<file path="config.mk">
export PLATFORM = asap7
export DESIGN_NAME = endian_swap_stream
export DESIGN_NICKNAME = d
export VERILOG_FILES = /design/src/rtl/endian_pkg.sv /design/src/rtl/lane_permute.sv /design/src/rtl/endian_swap_stream.sv
export SDC_FILE = /design/constraint.sdc
export NUM_CORES = 1
export LEC_CHECK = 0
export BUFFER_PORTS_ARGS = -buffer_cell BUFx2_ASAP7_75t_R
export CAP_MARGIN = 20
export CORE_MARGIN = 1
export CORE_UTILIZATION = 30
export CORNER = TC
export CTS_BUF_LIST = BUFx8_ASAP7_75t_R
export CTS_CLUSTER_SIZE = 16
export DETAILED_ROUTE_END_ITERATION = 7
export PLACE_DENSITY = 0.59
export SLEW_MARGIN = 10
export SYNTH_ARGS = -nofsm -noshare
export SYNTH_HDL_FRONTEND = slang
export SYNTH_SLANG_ARGS = --single-unit
</file>
<file path="constraint.sdc">
# times in ps, capacitances in fF
create_clock -name clk -period 280 [get_ports clk]
set_input_delay 14 -clock clk [delete_from_list [all_inputs] [get_ports clk]]
set_output_delay 14 -clock clk [all_outputs]
set_load 1 [all_outputs]
</file>
<file path="src/rtl/endian_pkg.sv">
// -----------------------------------------------------------------------------
// endian_pkg
//
// Shared types and helpers for the streaming byte-order converter.
//
//   swap_mode_e : the four lane permutations selectable per packet.
//   pkt_state_e : packet tracking state (between packets / inside a packet).
//   src_lane()  : for a given mode, output lane k and lane count n, returns
//                 the input lane that feeds output lane k. It is evaluated
//                 at elaboration time only, so every mux in lane_permute
//                 has constant select inputs per mode.
// -----------------------------------------------------------------------------
package endian_pkg;

  typedef enum logic [1:0] {
    SWAP_PASS   = 2'd0,  // out lane k <- in lane k
    SWAP_FULL   = 2'd1,  // full byte reversal
    SWAP_HALF16 = 2'd2,  // swap bytes inside each 16-bit lane pair
    SWAP_WORD16 = 2'd3   // keep lane pairs intact, reverse pair order
  } swap_mode_e;

  typedef enum logic {
    IDLE   = 1'b0,
    IN_PKT = 1'b1
  } pkt_state_e;

  // Source-lane mapping. n must be even; odd n would make the pair-based
  // modes reach outside the beat.
  function automatic int src_lane(swap_mode_e mode, int k, int n);
    int src;
    src = k;
    case (mode)
      SWAP_PASS:   src = k;
      SWAP_FULL:   src = n - 1 - k;
      SWAP_HALF16: src = k ^ 1;
      SWAP_WORD16: src = (n - 2 - (k & ~1)) + (k & 1);
      default:     src = k;
    endcase
    return src;
  endfunction

endpackage : endian_pkg

</file>
<file path="src/rtl/lane_permute.sv">
// -----------------------------------------------------------------------------
// lane_permute
//
// Purely combinational lane permutation. Each output lane selects one of up
// to four input lanes according to mode_i; the keep bit of a lane travels
// with its data byte so the permuted mask still describes the permuted data.
//
// Parameters
//   BYTE_SIZE   : bits per lane
//   INPUT_BYTES : lanes per beat (even, >= 2)
//
// Ports
//   data_i : input beat, lane 0 in bits [BYTE_SIZE-1:0]
//   keep_i : input lane-valid mask
//   mode_i : permutation to apply
//   data_o : permuted beat
//   keep_o : permuted lane-valid mask
// -----------------------------------------------------------------------------
module lane_permute
  import endian_pkg::*;
#(
  parameter int BYTE_SIZE   = 8,
  parameter int INPUT_BYTES = 4
) (
  input  logic [INPUT_BYTES*BYTE_SIZE-1:0] data_i,
  input  logic [INPUT_BYTES-1:0]           keep_i,
  input  swap_mode_e                       mode_i,
  output logic [INPUT_BYTES*BYTE_SIZE-1:0] data_o,
  output logic [INPUT_BYTES-1:0]           keep_o
);

  genvar gi;
  generate
    for (gi = 0; gi < INPUT_BYTES; gi++) begin : g_lane
      // Source lane for this output lane under each mode, resolved at
      // elaboration so the per-lane logic is a plain 4:1 mux.
      localparam int SRC_PASS   = src_lane(SWAP_PASS,   gi, INPUT_BYTES);
      localparam int SRC_FULL   = src_lane(SWAP_FULL,   gi, INPUT_BYTES);
      localparam int SRC_HALF16 = src_lane(SWAP_HALF16, gi, INPUT_BYTES);
      localparam int SRC_WORD16 = src_lane(SWAP_WORD16, gi, INPUT_BYTES);

      logic [BYTE_SIZE-1:0] lane_data;
      logic                 lane_keep;

      always_comb begin
        lane_data = data_i[SRC_PASS*BYTE_SIZE +: BYTE_SIZE];
        lane_keep = keep_i[SRC_PASS];
        case (mode_i)
          SWAP_PASS: begin
            lane_data = data_i[SRC_PASS*BYTE_SIZE +: BYTE_SIZE];
            lane_keep = keep_i[SRC_PASS];
          end
          SWAP_FULL: begin
            lane_data = data_i[SRC_FULL*BYTE_SIZE +: BYTE_SIZE];
            lane_keep = keep_i[SRC_FULL];
          end
          SWAP_HALF16: begin
            lane_data = data_i[SRC_HALF16*BYTE_SIZE +: BYTE_SIZE];
            lane_keep = keep_i[SRC_HALF16];
          end
          SWAP_WORD16: begin
            lane_data = data_i[SRC_WORD16*BYTE_SIZE +: BYTE_SIZE];
            lane_keep = keep_i[SRC_WORD16];
          end
          default: begin
            lane_data = data_i[SRC_PASS*BYTE_SIZE +: BYTE_SIZE];
            lane_keep = keep_i[SRC_PASS];
          end
        endcase
      end

      assign data_o[gi*BYTE_SIZE +: BYTE_SIZE] = lane_data;
      assign keep_o[gi]                        = lane_keep;
    end
  endgenerate

endmodule : lane_permute

</file>
<file path="src/rtl/endian_swap_stream.sv">
// -----------------------------------------------------------------------------
// endian_swap_stream
//
// Streaming byte-order converter with valid/ready handshakes on both sides.
// The swap mode is sampled on the first beat of each packet and held for the
// rest of it; beats are permuted before being registered, so both the output
// register and the skid register always hold already-swapped beats.
//
// Parameters
//   BYTE_SIZE   : bits per lane
//   INPUT_BYTES : lanes per beat (even, >= 2)
//   CNT_W       : width of the packet / beat counters
//
// Ports
//   clk, rst         : clock, synchronous active-high reset
//   mode_i           : swap mode, sampled on the first beat of a packet
//   s_data_i/s_keep_i/s_last_i/s_valid_i/s_ready_o : input stream
//   m_data_o/m_keep_o/m_last_o/m_valid_o/m_ready_i : output stream
//   pkt_cnt_o        : completed output packets (wraps)
//   beat_cnt_o       : beats of the current output packet transferred so far
//   mode_ignored_o   : sticky, mode_i changed mid-packet on an accepted beat
// -----------------------------------------------------------------------------
module endian_swap_stream
  import endian_pkg::*;
#(
  parameter int BYTE_SIZE   = 8,
  parameter int INPUT_BYTES = 4,
  parameter int CNT_W       = 16
) (
  input  logic                             clk,
  input  logic                             rst,
  input  logic [1:0]                       mode_i,
  input  logic [INPUT_BYTES*BYTE_SIZE-1:0] s_data_i,
  input  logic [INPUT_BYTES-1:0]           s_keep_i,
  input  logic                             s_last_i,
  input  logic                             s_valid_i,
  output logic                             s_ready_o,
  output logic [INPUT_BYTES*BYTE_SIZE-1:0] m_data_o,
  output logic [INPUT_BYTES-1:0]           m_keep_o,
  output logic                             m_last_o,
  output logic                             m_valid_o,
  input  logic                             m_ready_i,
  output logic [CNT_W-1:0]                 pkt_cnt_o,
  output logic [CNT_W-1:0]                 beat_cnt_o,
  output logic                             mode_ignored_o
);

  localparam int DATA_W = INPUT_BYTES * BYTE_SIZE;

  // ---------------------------------------------------------------------------
  // Pipeline storage: one output register and one skid register.
  // ---------------------------------------------------------------------------
  logic              out_valid_reg;
  logic [DATA_W-1:0] out_data_reg;
  logic [INPUT_BYTES-1:0] out_keep_reg;
  logic              out_last_reg;

  logic              skid_valid_reg;
  logic [DATA_W-1:0] skid_data_reg;
  logic [INPUT_BYTES-1:0] skid_keep_reg;
  logic              skid_last_reg;

  // ---------------------------------------------------------------------------
  // Packet tracking state
  // ---------------------------------------------------------------------------
  pkt_state_e state_reg, state_next;
  swap_mode_e mode_reg, mode_next;
  logic       mode_ignored_reg, mode_ignored_next;

  logic [CNT_W-1:0] pkt_cnt_reg;
  logic [CNT_W-1:0] beat_cnt_reg;

  swap_mode_e             mode_in;
  swap_mode_e             eff_mode;
  logic                   accept;
  logic                   out_xfer;
  logic                   out_free;
  logic [DATA_W-1:0]      sw_data;
  logic [INPUT_BYTES-1:0] sw_keep;

  assign mode_in = swap_mode_e'(mode_i);

  // Ready depends only on a register, so there is no combinational path from
  // m_ready_i to s_ready_o. The skid register absorbs the one beat that can
  // arrive in the cycle the output stalls.
  assign s_ready_o = ~skid_valid_reg;
  assign accept    = s_valid_i & ~skid_valid_reg;
  assign out_xfer  = out_valid_reg & m_ready_i;
  // The output register can take a new beat when empty or draining this cycle.
  assign out_free  = ~out_valid_reg | m_ready_i;

  // ---------------------------------------------------------------------------
  // Packet FSM: state register
  // ---------------------------------------------------------------------------
  always_ff @(posedge clk) begin
    if (rst) begin
      state_reg        <= IDLE;
      mode_reg         <= SWAP_PASS;
      mode_ignored_reg <= 1'b0;
    end else begin
      state_reg        <= state_next;
      mode_reg         <= mode_next;
      mode_ignored_reg <= mode_ignored_next;
    end
  end

  // ---------------------------------------------------------------------------
  // Packet FSM: next state and effective mode. The first beat of a packet is
  // swapped with the mode presented alongside it, not the previously latched
  // one, so eff_mode bypasses the latch while IDLE.
  // ---------------------------------------------------------------------------
  always_comb begin
    state_next        = state_reg;
    mode_next         = mode_reg;
    mode_ignored_next = mode_ignored_reg;
    eff_mode          = mode_reg;
    case (state_reg)
      IDLE: begin
        eff_mode = mode_in;
        if (accept) begin
          mode_next = mode_in;
          if (!s_last_i) begin
            state_next = IN_PKT;
          end
        end
      end
      IN_PKT: begin
        eff_mode = mode_reg;
        if (accept) begin
          if (mode_in != mode_reg) begin
            mode_ignored_next = 1'b1;
          end
          if (s_last_i) begin
            state_next = IDLE;
          end
        end
      end
      default: begin
        state_next = IDLE;
      end
    endcase
  end

  // ---------------------------------------------------------------------------
  // Lane permutation ahead of the registers
  // ---------------------------------------------------------------------------
  lane_permute #(
    .BYTE_SIZE   (BYTE_SIZE),
    .INPUT_BYTES (INPUT_BYTES)
  ) u_permute (
    .data_i (s_data_i),
    .keep_i (s_keep_i),
    .mode_i (eff_mode),
    .data_o (sw_data),
    .keep_o (sw_keep)
  );

  // ---------------------------------------------------------------------------
  // Output / skid pipeline.
  // While the skid register is full, no beat is accepted, so when the output
  // frees up the skid beat always has priority and accept is necessarily 0.
  // ---------------------------------------------------------------------------
  always_ff @(posedge clk) begin
    if (rst) begin
      out_valid_reg  <= 1'b0;
      out_data_reg   <= '0;
      out_keep_reg   <= '0;
      out_last_reg   <= 1'b0;
      skid_valid_reg <= 1'b0;
      skid_data_reg  <= '0;
      skid_keep_reg  <= '0;
      skid_last_reg  <= 1'b0;
    end else begin
      if (out_free) begin
        if (skid_valid_reg) begin
          out_valid_reg  <= 1'b1;
          out_data_reg   <= skid_data_reg;
          out_keep_reg   <= skid_keep_reg;
          out_last_reg   <= skid_last_reg;
          skid_valid_reg <= 1'b0;
        end else if (accept) begin
          out_valid_reg <= 1'b1;
          out_data_reg  <= sw_data;
          out_keep_reg  <= sw_keep;
          out_last_reg  <= s_last_i;
        end else begin
          // Data fields are left as they are; only valid drops.
          out_valid_reg <= 1'b0;
        end
      end else if (accept) begin
        // Output is stalled and holding a beat: park the new one.
        skid_valid_reg <= 1'b1;
        skid_data_reg  <= sw_data;
        skid_keep_reg  <= sw_keep;
        skid_last_reg  <= s_last_i;
      end
    end
  end

  // ---------------------------------------------------------------------------
  // Status counters, advanced on output transfers
  // ---------------------------------------------------------------------------
  always_ff @(posedge clk) begin
    if (rst) begin
      pkt_cnt_reg  <= '0;
      beat_cnt_reg <= '0;
    end else if (out_xfer) begin
      if (out_last_reg) begin
        beat_cnt_reg <= '0;
        pkt_cnt_reg  <= pkt_cnt_reg + CNT_W'(1);
      end else begin
        beat_cnt_reg <= beat_cnt_reg + CNT_W'(1);
      end
    end
  end

  assign m_valid_o      = out_valid_reg;
  assign m_data_o       = out_data_reg;
  assign m_keep_o       = out_keep_reg;
  assign m_last_o       = out_last_reg;
  assign pkt_cnt_o      = pkt_cnt_reg;
  assign beat_cnt_o     = beat_cnt_reg;
  assign mode_ignored_o = mode_ignored_reg;

endmodule : endian_swap_stream

</file>
* After elaboration in Yosys (flattened, before gate mapping) *
Index checks and enable logic that the tools add are counted.

word-level totals
  register bits = 112
  output and inout bits = 72
  word-level logic and storage cells = 56

cells by class
  $add $sub $neg = 2
  equality and inequality tests = 4
  muxes and demuxes = 22
  bitwise gates (word level) = 7
  reductions and logical operators = 8

operators with widths
  cell                                           number
  case mux 8 bit (4 select lines)                4
  two-way mux 32 bit                             2
  adder 16 x 1 -> 16 bit, second input constant  2
  two-way mux 16 bit                             1
  case mux 1 bit (4 select lines)                4
  two-way mux 4 bit                              2
  AND reduction 2 bit                            4
  two-way mux 1 bit                              7
  == test 2 bit, second input constant           2
  NOT 1 bit                                      4
  case mux 2 bit (2 select lines)                1
  AND reduction 3 bit                            1
  AND 1 bit                                      2
  == test 2 x 1 -> 1 bit, second input constant  1
  logical NOT 2 bit                              1
  != test 2 bit                                  1
  case mux 1 bit (2 select lines)                1
  nonzero test 2 bit                             1
  OR reduction 2 bit                             1
  OR 1 bit                                       1

* Depth between registers and ports, before layout *
Gate-level depths: netlist of run 1.

  depth in word-level cells = 6
  depth in mapped cells = 7
  depth with buffers taken out = 5

* Modules after synthesis *
Synthesis of run 1 repeated with hierarchy kept, for this count alone.

second synthesis, totals
  cell total of the unflattened synthesis = 768
  area, all modules = 96.826 um^2

modules (own cells, without submodules)
  module              instances  cells each  area an instance (um^2)  sequential area each (um^2)
  endian_swap_stream  1          565         76.370                   32.659
  lane_permute        1          203         20.456                   0.000

* Worst setup path after synthesis of run 1 *
OpenSTA, ideal clock, no wires.

  path type = reg-to-reg
  start point = register pkt_cnt_reg[1] (netlist: pkt_cnt_o[1])
  end point = register pkt_cnt_reg[8] (netlist: pkt_cnt_o[8])
  data arrival time = 260.6 ps
  data required time = 259.7 ps
  slack = -0.9 ps
  cell stages (with the launch flop) = 7
  buffers on the path = 1
  clock period less this slack = 280.9 ps
  path through = DFFHQNx1 -> OR4x1 -> OR4x1 -> BUFx3 -> OR5x1 -> NAND2x1 -> AND3x1

between the ends
  word-level cells in the longest chain between the ends = 1

ends and longest elaborated chain
  item                    RTL line                   text
  from (decl)             endian_swap_stream.sv:70   logic [CNT_W-1:0] pkt_cnt_reg;
  from (signal assigned)  endian_swap_stream.sv:210  pkt_cnt_reg <= pkt_cnt_reg + CNT_W'(1);
  adder 16 x 1 -> 16 bit  endian_swap_stream.sv:210

Every way passes these cells.
A chain may end at the register's enable or synchronous reset.

* Final worst setup path of run 1 *
  start point = register pkt_cnt_reg[3] (netlist: pkt_cnt_o[3])
  end point = register pkt_cnt_reg[10] (netlist: pkt_cnt_o[10])

The elaborated chain is that of the path after synthesis.

==> impl_metrics.yaml, run 1 <==
die:
  io_pins: 115
  initial_core_util: 0.303
  die-area_sq_um: 399
  core-area_sq_um: 319
  rows: 66
  fp.dieH_um: 20.0
  die_w_um: 20.0
critical_path:
  r2r_start: "pkt_cnt_o[3]"
  rr_worst_depth: 5
  cp-startpoint: "pkt_cnt_o[3]"
  critPathMaxFanout: 12
  critical_path_class: "reg2reg"
  reg2reg_slack_ps: 6
  cp.required_ps: 326
  r2r_end: "pkt_cnt_o[10]"
  startpoint_type: "flop"
  cp-end-kind: "flop"
  cp.arrival_ps: 320
power:
  finalPower_mw: 1.13
  peakVddDrop_mv: 3.09
  p_leak_nw: 101
  power_density_nw_per_um2: 10100
clocking:
  worstSkewPairLatency_ps: 58
  cts_buffer_depth: 2
  numCtsBuffers: 9
  cts.sinks: 112
  cts.clk_slew.worst_paths_ps: 20
  cts_tree: "done"
  cts_root_buffer: "BUFx8"
  htree_levels: 3
sta:
  setup_viol: 0
  max_freq_mhz: 3650
  worst_slew_pin_slew_ps: 96.8
  fin_skew_ps: 4.70
  max-slew-margin-rel: 0.698
  finalCritPeriodShare: 0.978
  hold_violations: 0
  finalMaxSlewViolations: 0
  min_period_ps: 274
  rsz0062_at_grt: "false"
  hold_slack_ps: 8.22
  fin_setup_tns_ps: 0
placed_design:
  hpwlAfterDp_mm: 1.62
  routabilityCongestion: 0.537
  placed_area_sq_um: 109
  portBuffers: 114
global_routing:
  grt_pass1_wl_mm: 3.60
  grt_max_degree: 41
  grt_usage: 0.0696
  grt_pass1_vias: 6880
  overflow: 0
job:
  maxCapViolCount: 0
synth:
  syn_avg_cell_area_sq_um: 0.123
  synth_area_sq_um: 96.9
  syn_inst: 786
  yosysWarnings: 1
  synth_cell_types: 25
  synth_seq_cells: 112
  ys_seq_area_frac: 0.337
  syn-num-nets: 829
drt:
  ant_nets: 0
  first_iter_violations: 133
  viasPerCell: 7.16
  routed_wl_mm: 2.30
  vias: 7429
  wl_m3_mm: 1.11
  wl_m2_um: 951
  dr.pass1.iters: 4
  drc_errors: 0
  wl_m4_um: 198
  avgRoutedWirePerCell_um: 2.22
min_path:
  min_to: "skid_last_reg"
  hold_path_class: "in2reg"
  worstHoldPathCells: 3
  min_from: "s_last_i"
finish:
  multi_input_comb_area_sq_um: 55.0
  fin_area_sq_um: 112
  seq_area_sq_um: 32.7
  num_antenna_cells: 0
  nFillCells: 1552
  area_growth_syn_to_layout_pct: 15.6
  drive_above_1_share: 0.457
  nets: 944
run_status:
  status: "complete, no violations"
==> critical path, cell delays in order, from the launching register on <==
cell and delay [ps]:
DFFHQNx1 55, OR4x1 40, OR4x2 65, OR5x1 54, XNOR2x2 31, AND2x2 19
==> synthesized netlist by cell type (all sizes together) <==
cell type / instances / area (sq um)
AND2: 19 / 1.66
AND3: 54 / 4.72
AO21: 4 / 0.365
AO32: 36 / 4.20
BUF: 56 / 4.21
DFFHQN: 112 / 32.7
INV: 117 / 5.12
NAND2: 16 / 1.40
NOR2: 8 / 0.700
NOR3: 2 / 0.321
OA21: 150 / 15.3
OA211: 7 / 0.816
OA31: 36 / 7.87
OAI21: 43 / 5.02
OR2: 8 / 0.729
OR3: 86 / 7.52
OR4: 12 / 1.22
OR5: 5 / 0.598
XNOR2: 15 / 2.45
==> what timing repair did <==
item,CTS,global route
endpoints found under the hold margin,7,0
resized for setup,1,4
setup buffers,0,3
pin swaps,0,2
setup endpoints to repair,1,64
hold buffers,6,0
==> stage by stage <==
stage | cells | utilization | setup slack [ps]
final | 1038 | 0.351 | 6.21
after floorplan | 786 | - | 2.99
after global routing | 1038 | 0.351 | 0.881
after detailed placement | 1013 | 0.341 | -3.59
after CTS | 1035 | 0.349 | 2.45
after global placement | 1013 | 0.341 | -1.21
==> metal layers <==
metal / global-route usage / up-vias / part of all wire
M3: 0.140 / 381 / 0.48
M1: - / 2986 / -
M2: 0.162 / 4013 / 0.41
M7: 0 / - / 0
M4: 0.0223 / 49 / 0.086
M5: 0.0135 / 0 / 0.018
M6: 0 / 0 / 0
==> kinds of logic after synthesis <==
logic type | synth area share
compound gates | 0.347
xor+xnor | 0.0253
buf+inv | 0.0963
flops | 0.337
simple gates | 0.195
==> final cells by class <==
class | count | area share
Clock inverter | 7 | 0.00690
Clock buffer | 9 | 0.0141
Sequential cell | 112 | 0.292
Tap cell | 132 | 0.0344
Timing Repair Buffer | 160 | 0.116
Multi-Input combinational cell | 501 | 0.491
Inverter | 117 | 0.0459
==> cell usage in the layout, fill, tap and decap left out <==
cell          instances
OA31x2               36
AND3x1               54
BUFx8                 9
AO21x2                1
OR3x1                85
OR5x1                 4
OR2x2                 7
NAND2x1              16
NOR3x1                2
BUFx6f               10
INVx6                 1
AO32x1               36
OA211x2               7
INVx1               116
INVx2                 4
BUFx2               120
CKINVDCx5p33          1
XNOR2x1               3
NOR2x1                8
INVx5                 1
OR4x2                 1
DFFHQNx1            111
OR5x2                 1
INVx3                 1
XNOR2x2              12
AO21x1                3
DFFHQNx2              1
OR4x1                11
AND2x2               18
OR3x2                 1
BUFx12f               1
OAI21x1              43
OR2x4                 1
OA21x2              150
AND2x4                1
BUFx3                29
==> worst max path at each step <==
stage / to / slack (ps) / cells past startpoint
6_report: pkt_cnt_o[10] / 6 / 5
5_1_grt: pkt_cnt_o[10] / 0.9 / 5
2_1_floorplan: m_data_o[28] / 3 / 7
3_3_place_gp: pkt_cnt_o[10] / -1 / 5
4_1_cts: beat_cnt_o[13] / 2 / 5
3_5_place_dp: pkt_cnt_o[10] / -4 / 5
==> where the power goes <==
group	leakage [nW]	switching (mW)	internal [mW]	total [mW]
clock	2.78	0.173	0.122	0.295
combinational	73.2	0.159	0.162	0.322
sequential	24.9	0.0109	0.504	0.515
(Power assumes the default switching activity.)
==> inputs of run 2 (changes only) <==
PLACE_DENSITY = 0.57   (was 0.59)
clock period = 330 ps   (was 280 ps; I/O delays follow)
==> impl_metrics.yaml, run 2 (synthesis gave the netlist of run 1 again) <==
placed_design:
  portBuffers: 114
  dpl.cell_count: 997
  routabilityCongestion: 0.538
  hpwlAfterDp_mm: 1.63
  placed_area_sq_um: 107
  dpl_worst_slack_ps: 35.1
die:
  die_w_um: 20.0
  initial_core_util: 0.303
  io_pins: 115
  core-area_sq_um: 319
  rows: 66
  fp.dieH_um: 20.0
  die-area_sq_um: 399
sta:
  setup_viol: 0
  max-slew-margin-rel: 0.587
  worst_slew_pin_slew_ps: 132
  finalCritPeriodShare: 0.884
  fin_skew_ps: 4.08
  finalMaxSlewViolations: 0
  fin_setup_tns_ps: 0
  min_period_ps: 292
  hold_violations: 0
  max_freq_mhz: 3430
  hold_slack_ps: 3.84
  rsz0062_at_grt: "false"
  fin_ws_ps: 38.3
finish:
  drive_above_1_share: 0.442
  nFillCells: 1557
  layout_commonest_cell: "OA21x2"
  fin_cells: 1019
  fin_area_sq_um: 110
  area_growth_syn_to_layout_pct: 13.5
  num_antenna_cells: 0
  nets: 925
  mostFrequentLayoutCells: "OA21x2, BUFx2, INVx1"
  finish.utilization: 0.344
power:
  peakVddDrop_mv: 3.19
  finalPower_mw: 0.960
  power_density_nw_per_um2: 8730
  p_leak_nw: 96.9
job:
  maxCapViolCount: 0
clocking:
  cts_tree: "done"
  numCtsBuffers: 9
  cts_buffer_depth: 2
  htree_levels: 3
  worstSkewPairLatency_ps: 58
  cts.sinks: 112
  cts.clk_slew.worst_paths_ps: 20
  cts_root_buffer: "BUFx8"
critical_path:
  cpMaxStageDelayCell: "DFFHQNx1"
  path_common_cell: "OR4x1"
  cp-end-kind: "flop"
  reg2reg_slack_ps: 38
  cp.required_ps: 375
  critPathMaxFanout: 8
  crit_family: "simple AND/OR/NAND/NOR gates"
  path_buf_inv: 0
  critical_path_class: "reg2reg"
  cp.arrival_ps: 337
  crit_chain: "OR4x1 -> OR4x1 -> OR3x1 -> OAI21x1 -> AND3x1"
  startpoint_type: "flop"
  slowest_delay_ps: 64
global_routing:
  grt_pass1_wl_mm: 3.55
  grt_max_degree: 49
  grt_usage: 0.0692
  grt_pass1_vias: 6800
  overflow: 0
drt:
  vias: 7274
  first_iter_violations: 94
  ant_nets: 0
  routed_wl_mm: 2.29
  dr.pass1.iters: 4
  avgRoutedWirePerCell_um: 2.25
  drc_errors: 0
  viasPerCell: 7.14
min_path:
  hold_path_class: "in2reg"
run_status:
  status: "complete, no violations"
==> run 2: cell types whose count changed in the layout (fill, tap and decap cells not counted), sizes merged <==
| cell | delta |
|---|---|
| CKINVDC | -1 |
| BUF | -18 |
==> run 2: area by class of cell <==
| type | instances | area (sq um) | share of cell area |
|---|---|---|---|
| clock buffers | 10 | 1.75 | 0.0159 |
| clock inverters | 6 | 0.423 | 0.00384 |
| inverters | 117 | 5.13 | 0.0466 |
| multi-input cells | 501 | 54.9 | 0.499 |
| flip-flops and latches | 112 | 32.7 | 0.297 |
| well taps | 132 | 3.85 | 0.0350 |
| repair buffers | 141 | 11.3 | 0.103 |
==> run 2: worst paths after layout <==
check,start,to,depth (start not counted)
worst max-delay path,beat_cnt_o[2],beat_cnt_o[13],5
worst min-delay path,rst,pkt_cnt_o[11],3
worst max register to register,beat_cnt_o[2],beat_cnt_o[13],5
worst min register to register,beat_cnt_o[7],beat_cnt_o[7],2
==> run 2: per-layer routing <==
metal | vias to the layer above | routed length [um] | share of wire | GRT usage
M1 | 2948 | - | - | -
M2 | 3940 | 934 | 0.41 | 0.152
M3 | 333 | 1140 | 0.50 | 0.145
M4 | 53 | 169 | 0.074 | 0.0227
M5 | 0 | 53 | 0.023 | 0.0145
M6 | 0 | 0 | 0 | 0
M7 | - | 0 | 0 | 0
==> run 2: worst reg2reg max path, stage delays in order (launching register included) <==
cell	delay, ps
DFFHQNx1	64
OR4x1	49
OR4x1	55
OR3x1	63
OAI21x1	23
AND3x1	26
==> run 2: power breakdown <==
group,switching (mW),leakage (nW),internal (mW)
Combinational,0.135,69.1,0.136
Clock,0.142,2.82,0.110
Sequential,0.00962,24.9,0.428
==> run 2: timing repair <==
action	4_1_cts	5_1_grt
hold buffers	6	0
endpoints found under the hold margin	7	0
gates resized for setup	0	0
setup buffers	0	0
endpoints found under the setup margin	0	0
==> inputs of run 3 (changes only) <==
CORE_MARGIN = 2.5   (was 1)
==> impl_metrics.yaml, run 3 (synthesis gave the netlist of run 1 again) <==
finish:
  area_growth_syn_to_layout_pct: 13.5
  num_antenna_cells: 0
  nets: 926
  fin_area_sq_um: 110
  drive_above_1_share: 0.441
  layout_commonest_cell: "OA21x2"
  mostFrequentLayoutCells: "OA21x2, BUFx2, INVx1"
die:
  rows: 65
  die_w_um: 23.0
  initial_core_util: 0.308
  fp.dieH_um: 23.0
  io_pins: 115
  core-area_sq_um: 315
  die-area_sq_um: 528
power:
  p_leak_nw: 96.8
  peakVddDrop_mv: 3.10
  power_density_nw_per_um2: 8660
critical_path:
  critical_path_class: "reg2reg"
  crit_chain: "NAND2x1 -> OR3x1 -> AND2x2 -> AO32x1"
  r2r_start: "skid_valid_reg"
  critPathMaxFanout: 36
  cp-startpoint: "skid_valid_reg"
  path_buf_inv: 0
  cp.arrival_ps: 338
  cpMaxStageDelayCell: "DFFHQNx2"
  crit_family: "simple AND/OR/NAND/NOR gates"
  slowest_delay_ps: 81
  cp-end-kind: "flop"
  cp.required_ps: 374
  startpoint_type: "flop"
sta:
  max-slew-margin-rel: 0.589
  fin_setup_tns_ps: 0
  setup_viol: 0
  finalCritPeriodShare: 0.893
  hold_violations: 0
  min_period_ps: 295
  fin_skew_ps: 3.87
  finalMaxSlewViolations: 0
  rsz0062_at_grt: "false"
  worst_slew_pin_slew_ps: 132
  max_freq_mhz: 3390
clocking:
  worstSkewPairLatency_ps: 58
  cts_root_buffer: "BUFx8"
  cts_resized: 0
  cts_buffer_depth: 2
  cts_tree: "done"
  htree_levels: 3
  postCtsSetupBuffers: 0
  cts.sinks: 112
  numCtsBuffers: 9
  cts.clk_slew.worst_paths_ps: 20
global_routing:
  grt_pass1_vias: 6655
  overflow: 0
  grt_pass1_wl_mm: 3.74
  grt_max_degree: 37
  grt_usage: 0.0554
drt:
  wl_m4_um: 316
  first_iter_violations: 148
  ant_nets: 0
  vias: 7316
  dr.pass1.iters: 4
  wl_m2_mm: 1.02
  viasPerCell: 7.19
  highest_layer: "M5"
  avgRoutedWirePerCell_um: 2.46
  drc_errors: 0
  wl_m3_mm: 1.12
  routed_wl_mm: 2.50
job:
  maxCapViolCount: 0
min_path:
  hold_path_class: "in2reg"
  min_from: "rst"
placed_design:
  hpwlAfterDp_mm: 1.84
  placed_area_sq_um: 107
  routabilityCongestion: 0.547
  portBuffers: 114
run_status:
  status: "complete, no violations"
-- run 3: through the flow --
| stage | total power [mW] | worst slack (ps) | std cells | hold WS (ps) | util |
|---|---|---|---|---|---|
| 2_1_floorplan | 0.669 | 49.1 | 786 | 33.5 | - |
| 3_3_place_gp | 0.727 | 35.6 | 996 | 54.6 | 0.341 |
| 3_5_place_dp | 0.727 | 35.5 | 996 | 53.9 | 0.341 |
| 4_1_cts | 0.961 | 37.6 | 1017 | 0.487 | 0.349 |
| 5_1_grt | 0.985 | 19.9 | 1017 | 2.96 | 0.349 |
| 6_report | 0.952 | 35.3 | 1017 | 3.75 | 0.349 |
-- run 3: per-layer routing --
layer  vias to the layer above  track usage
M1                        2949            -
M2                        3978        0.124
M3                         349        0.104
M4                          40       0.0328
M5                           0      0.00996
M6                           0            0
M7                           -            0
-- run 3: what timing repair did --
item / 4_1_cts / 5_1_grt
setup endpoints to repair: 0 / 0
hold buffers: 6 / 0
hold endpoints to repair: 5 / 0
-- run 3: cell type report --
type                            instances  area (sq um)
Fill cell                            1568           205
Timing Repair Buffer                  142          11.4
Tap cell                              130          3.79
Sequential cell                       112          32.7
Inverter                              117          5.13
Clock inverter                          5         0.306
Multi-Input combinational cell        501          54.9
Clock buffer                           10          1.75
-- run 3: report_power, final --
part | internal, mW | total [mW] | switching, mW
clock | 0.108 | 0.242 | 0.134
combinational | 0.136 | 0.272 | 0.136
sequential | 0.428 | 0.438 | 0.00959
-- run 3: final timing paths --
path,endpoint,slack (ps),cells past startpoint
worst min-delay path,pkt_cnt_o[7],4,3
worst max register to register,skid_data_reg[12],35,4
worst min register to register,skid_keep_reg[0],69,2
worst max-delay path,skid_data_reg[12],35,4
-- run 3: worst register-to-register path: stages, from the launching register on --
cell	delay, ps
DFFHQNx2	81
NAND2x1	41
OR3x1	32
AND2x2	67
AO32x1	61
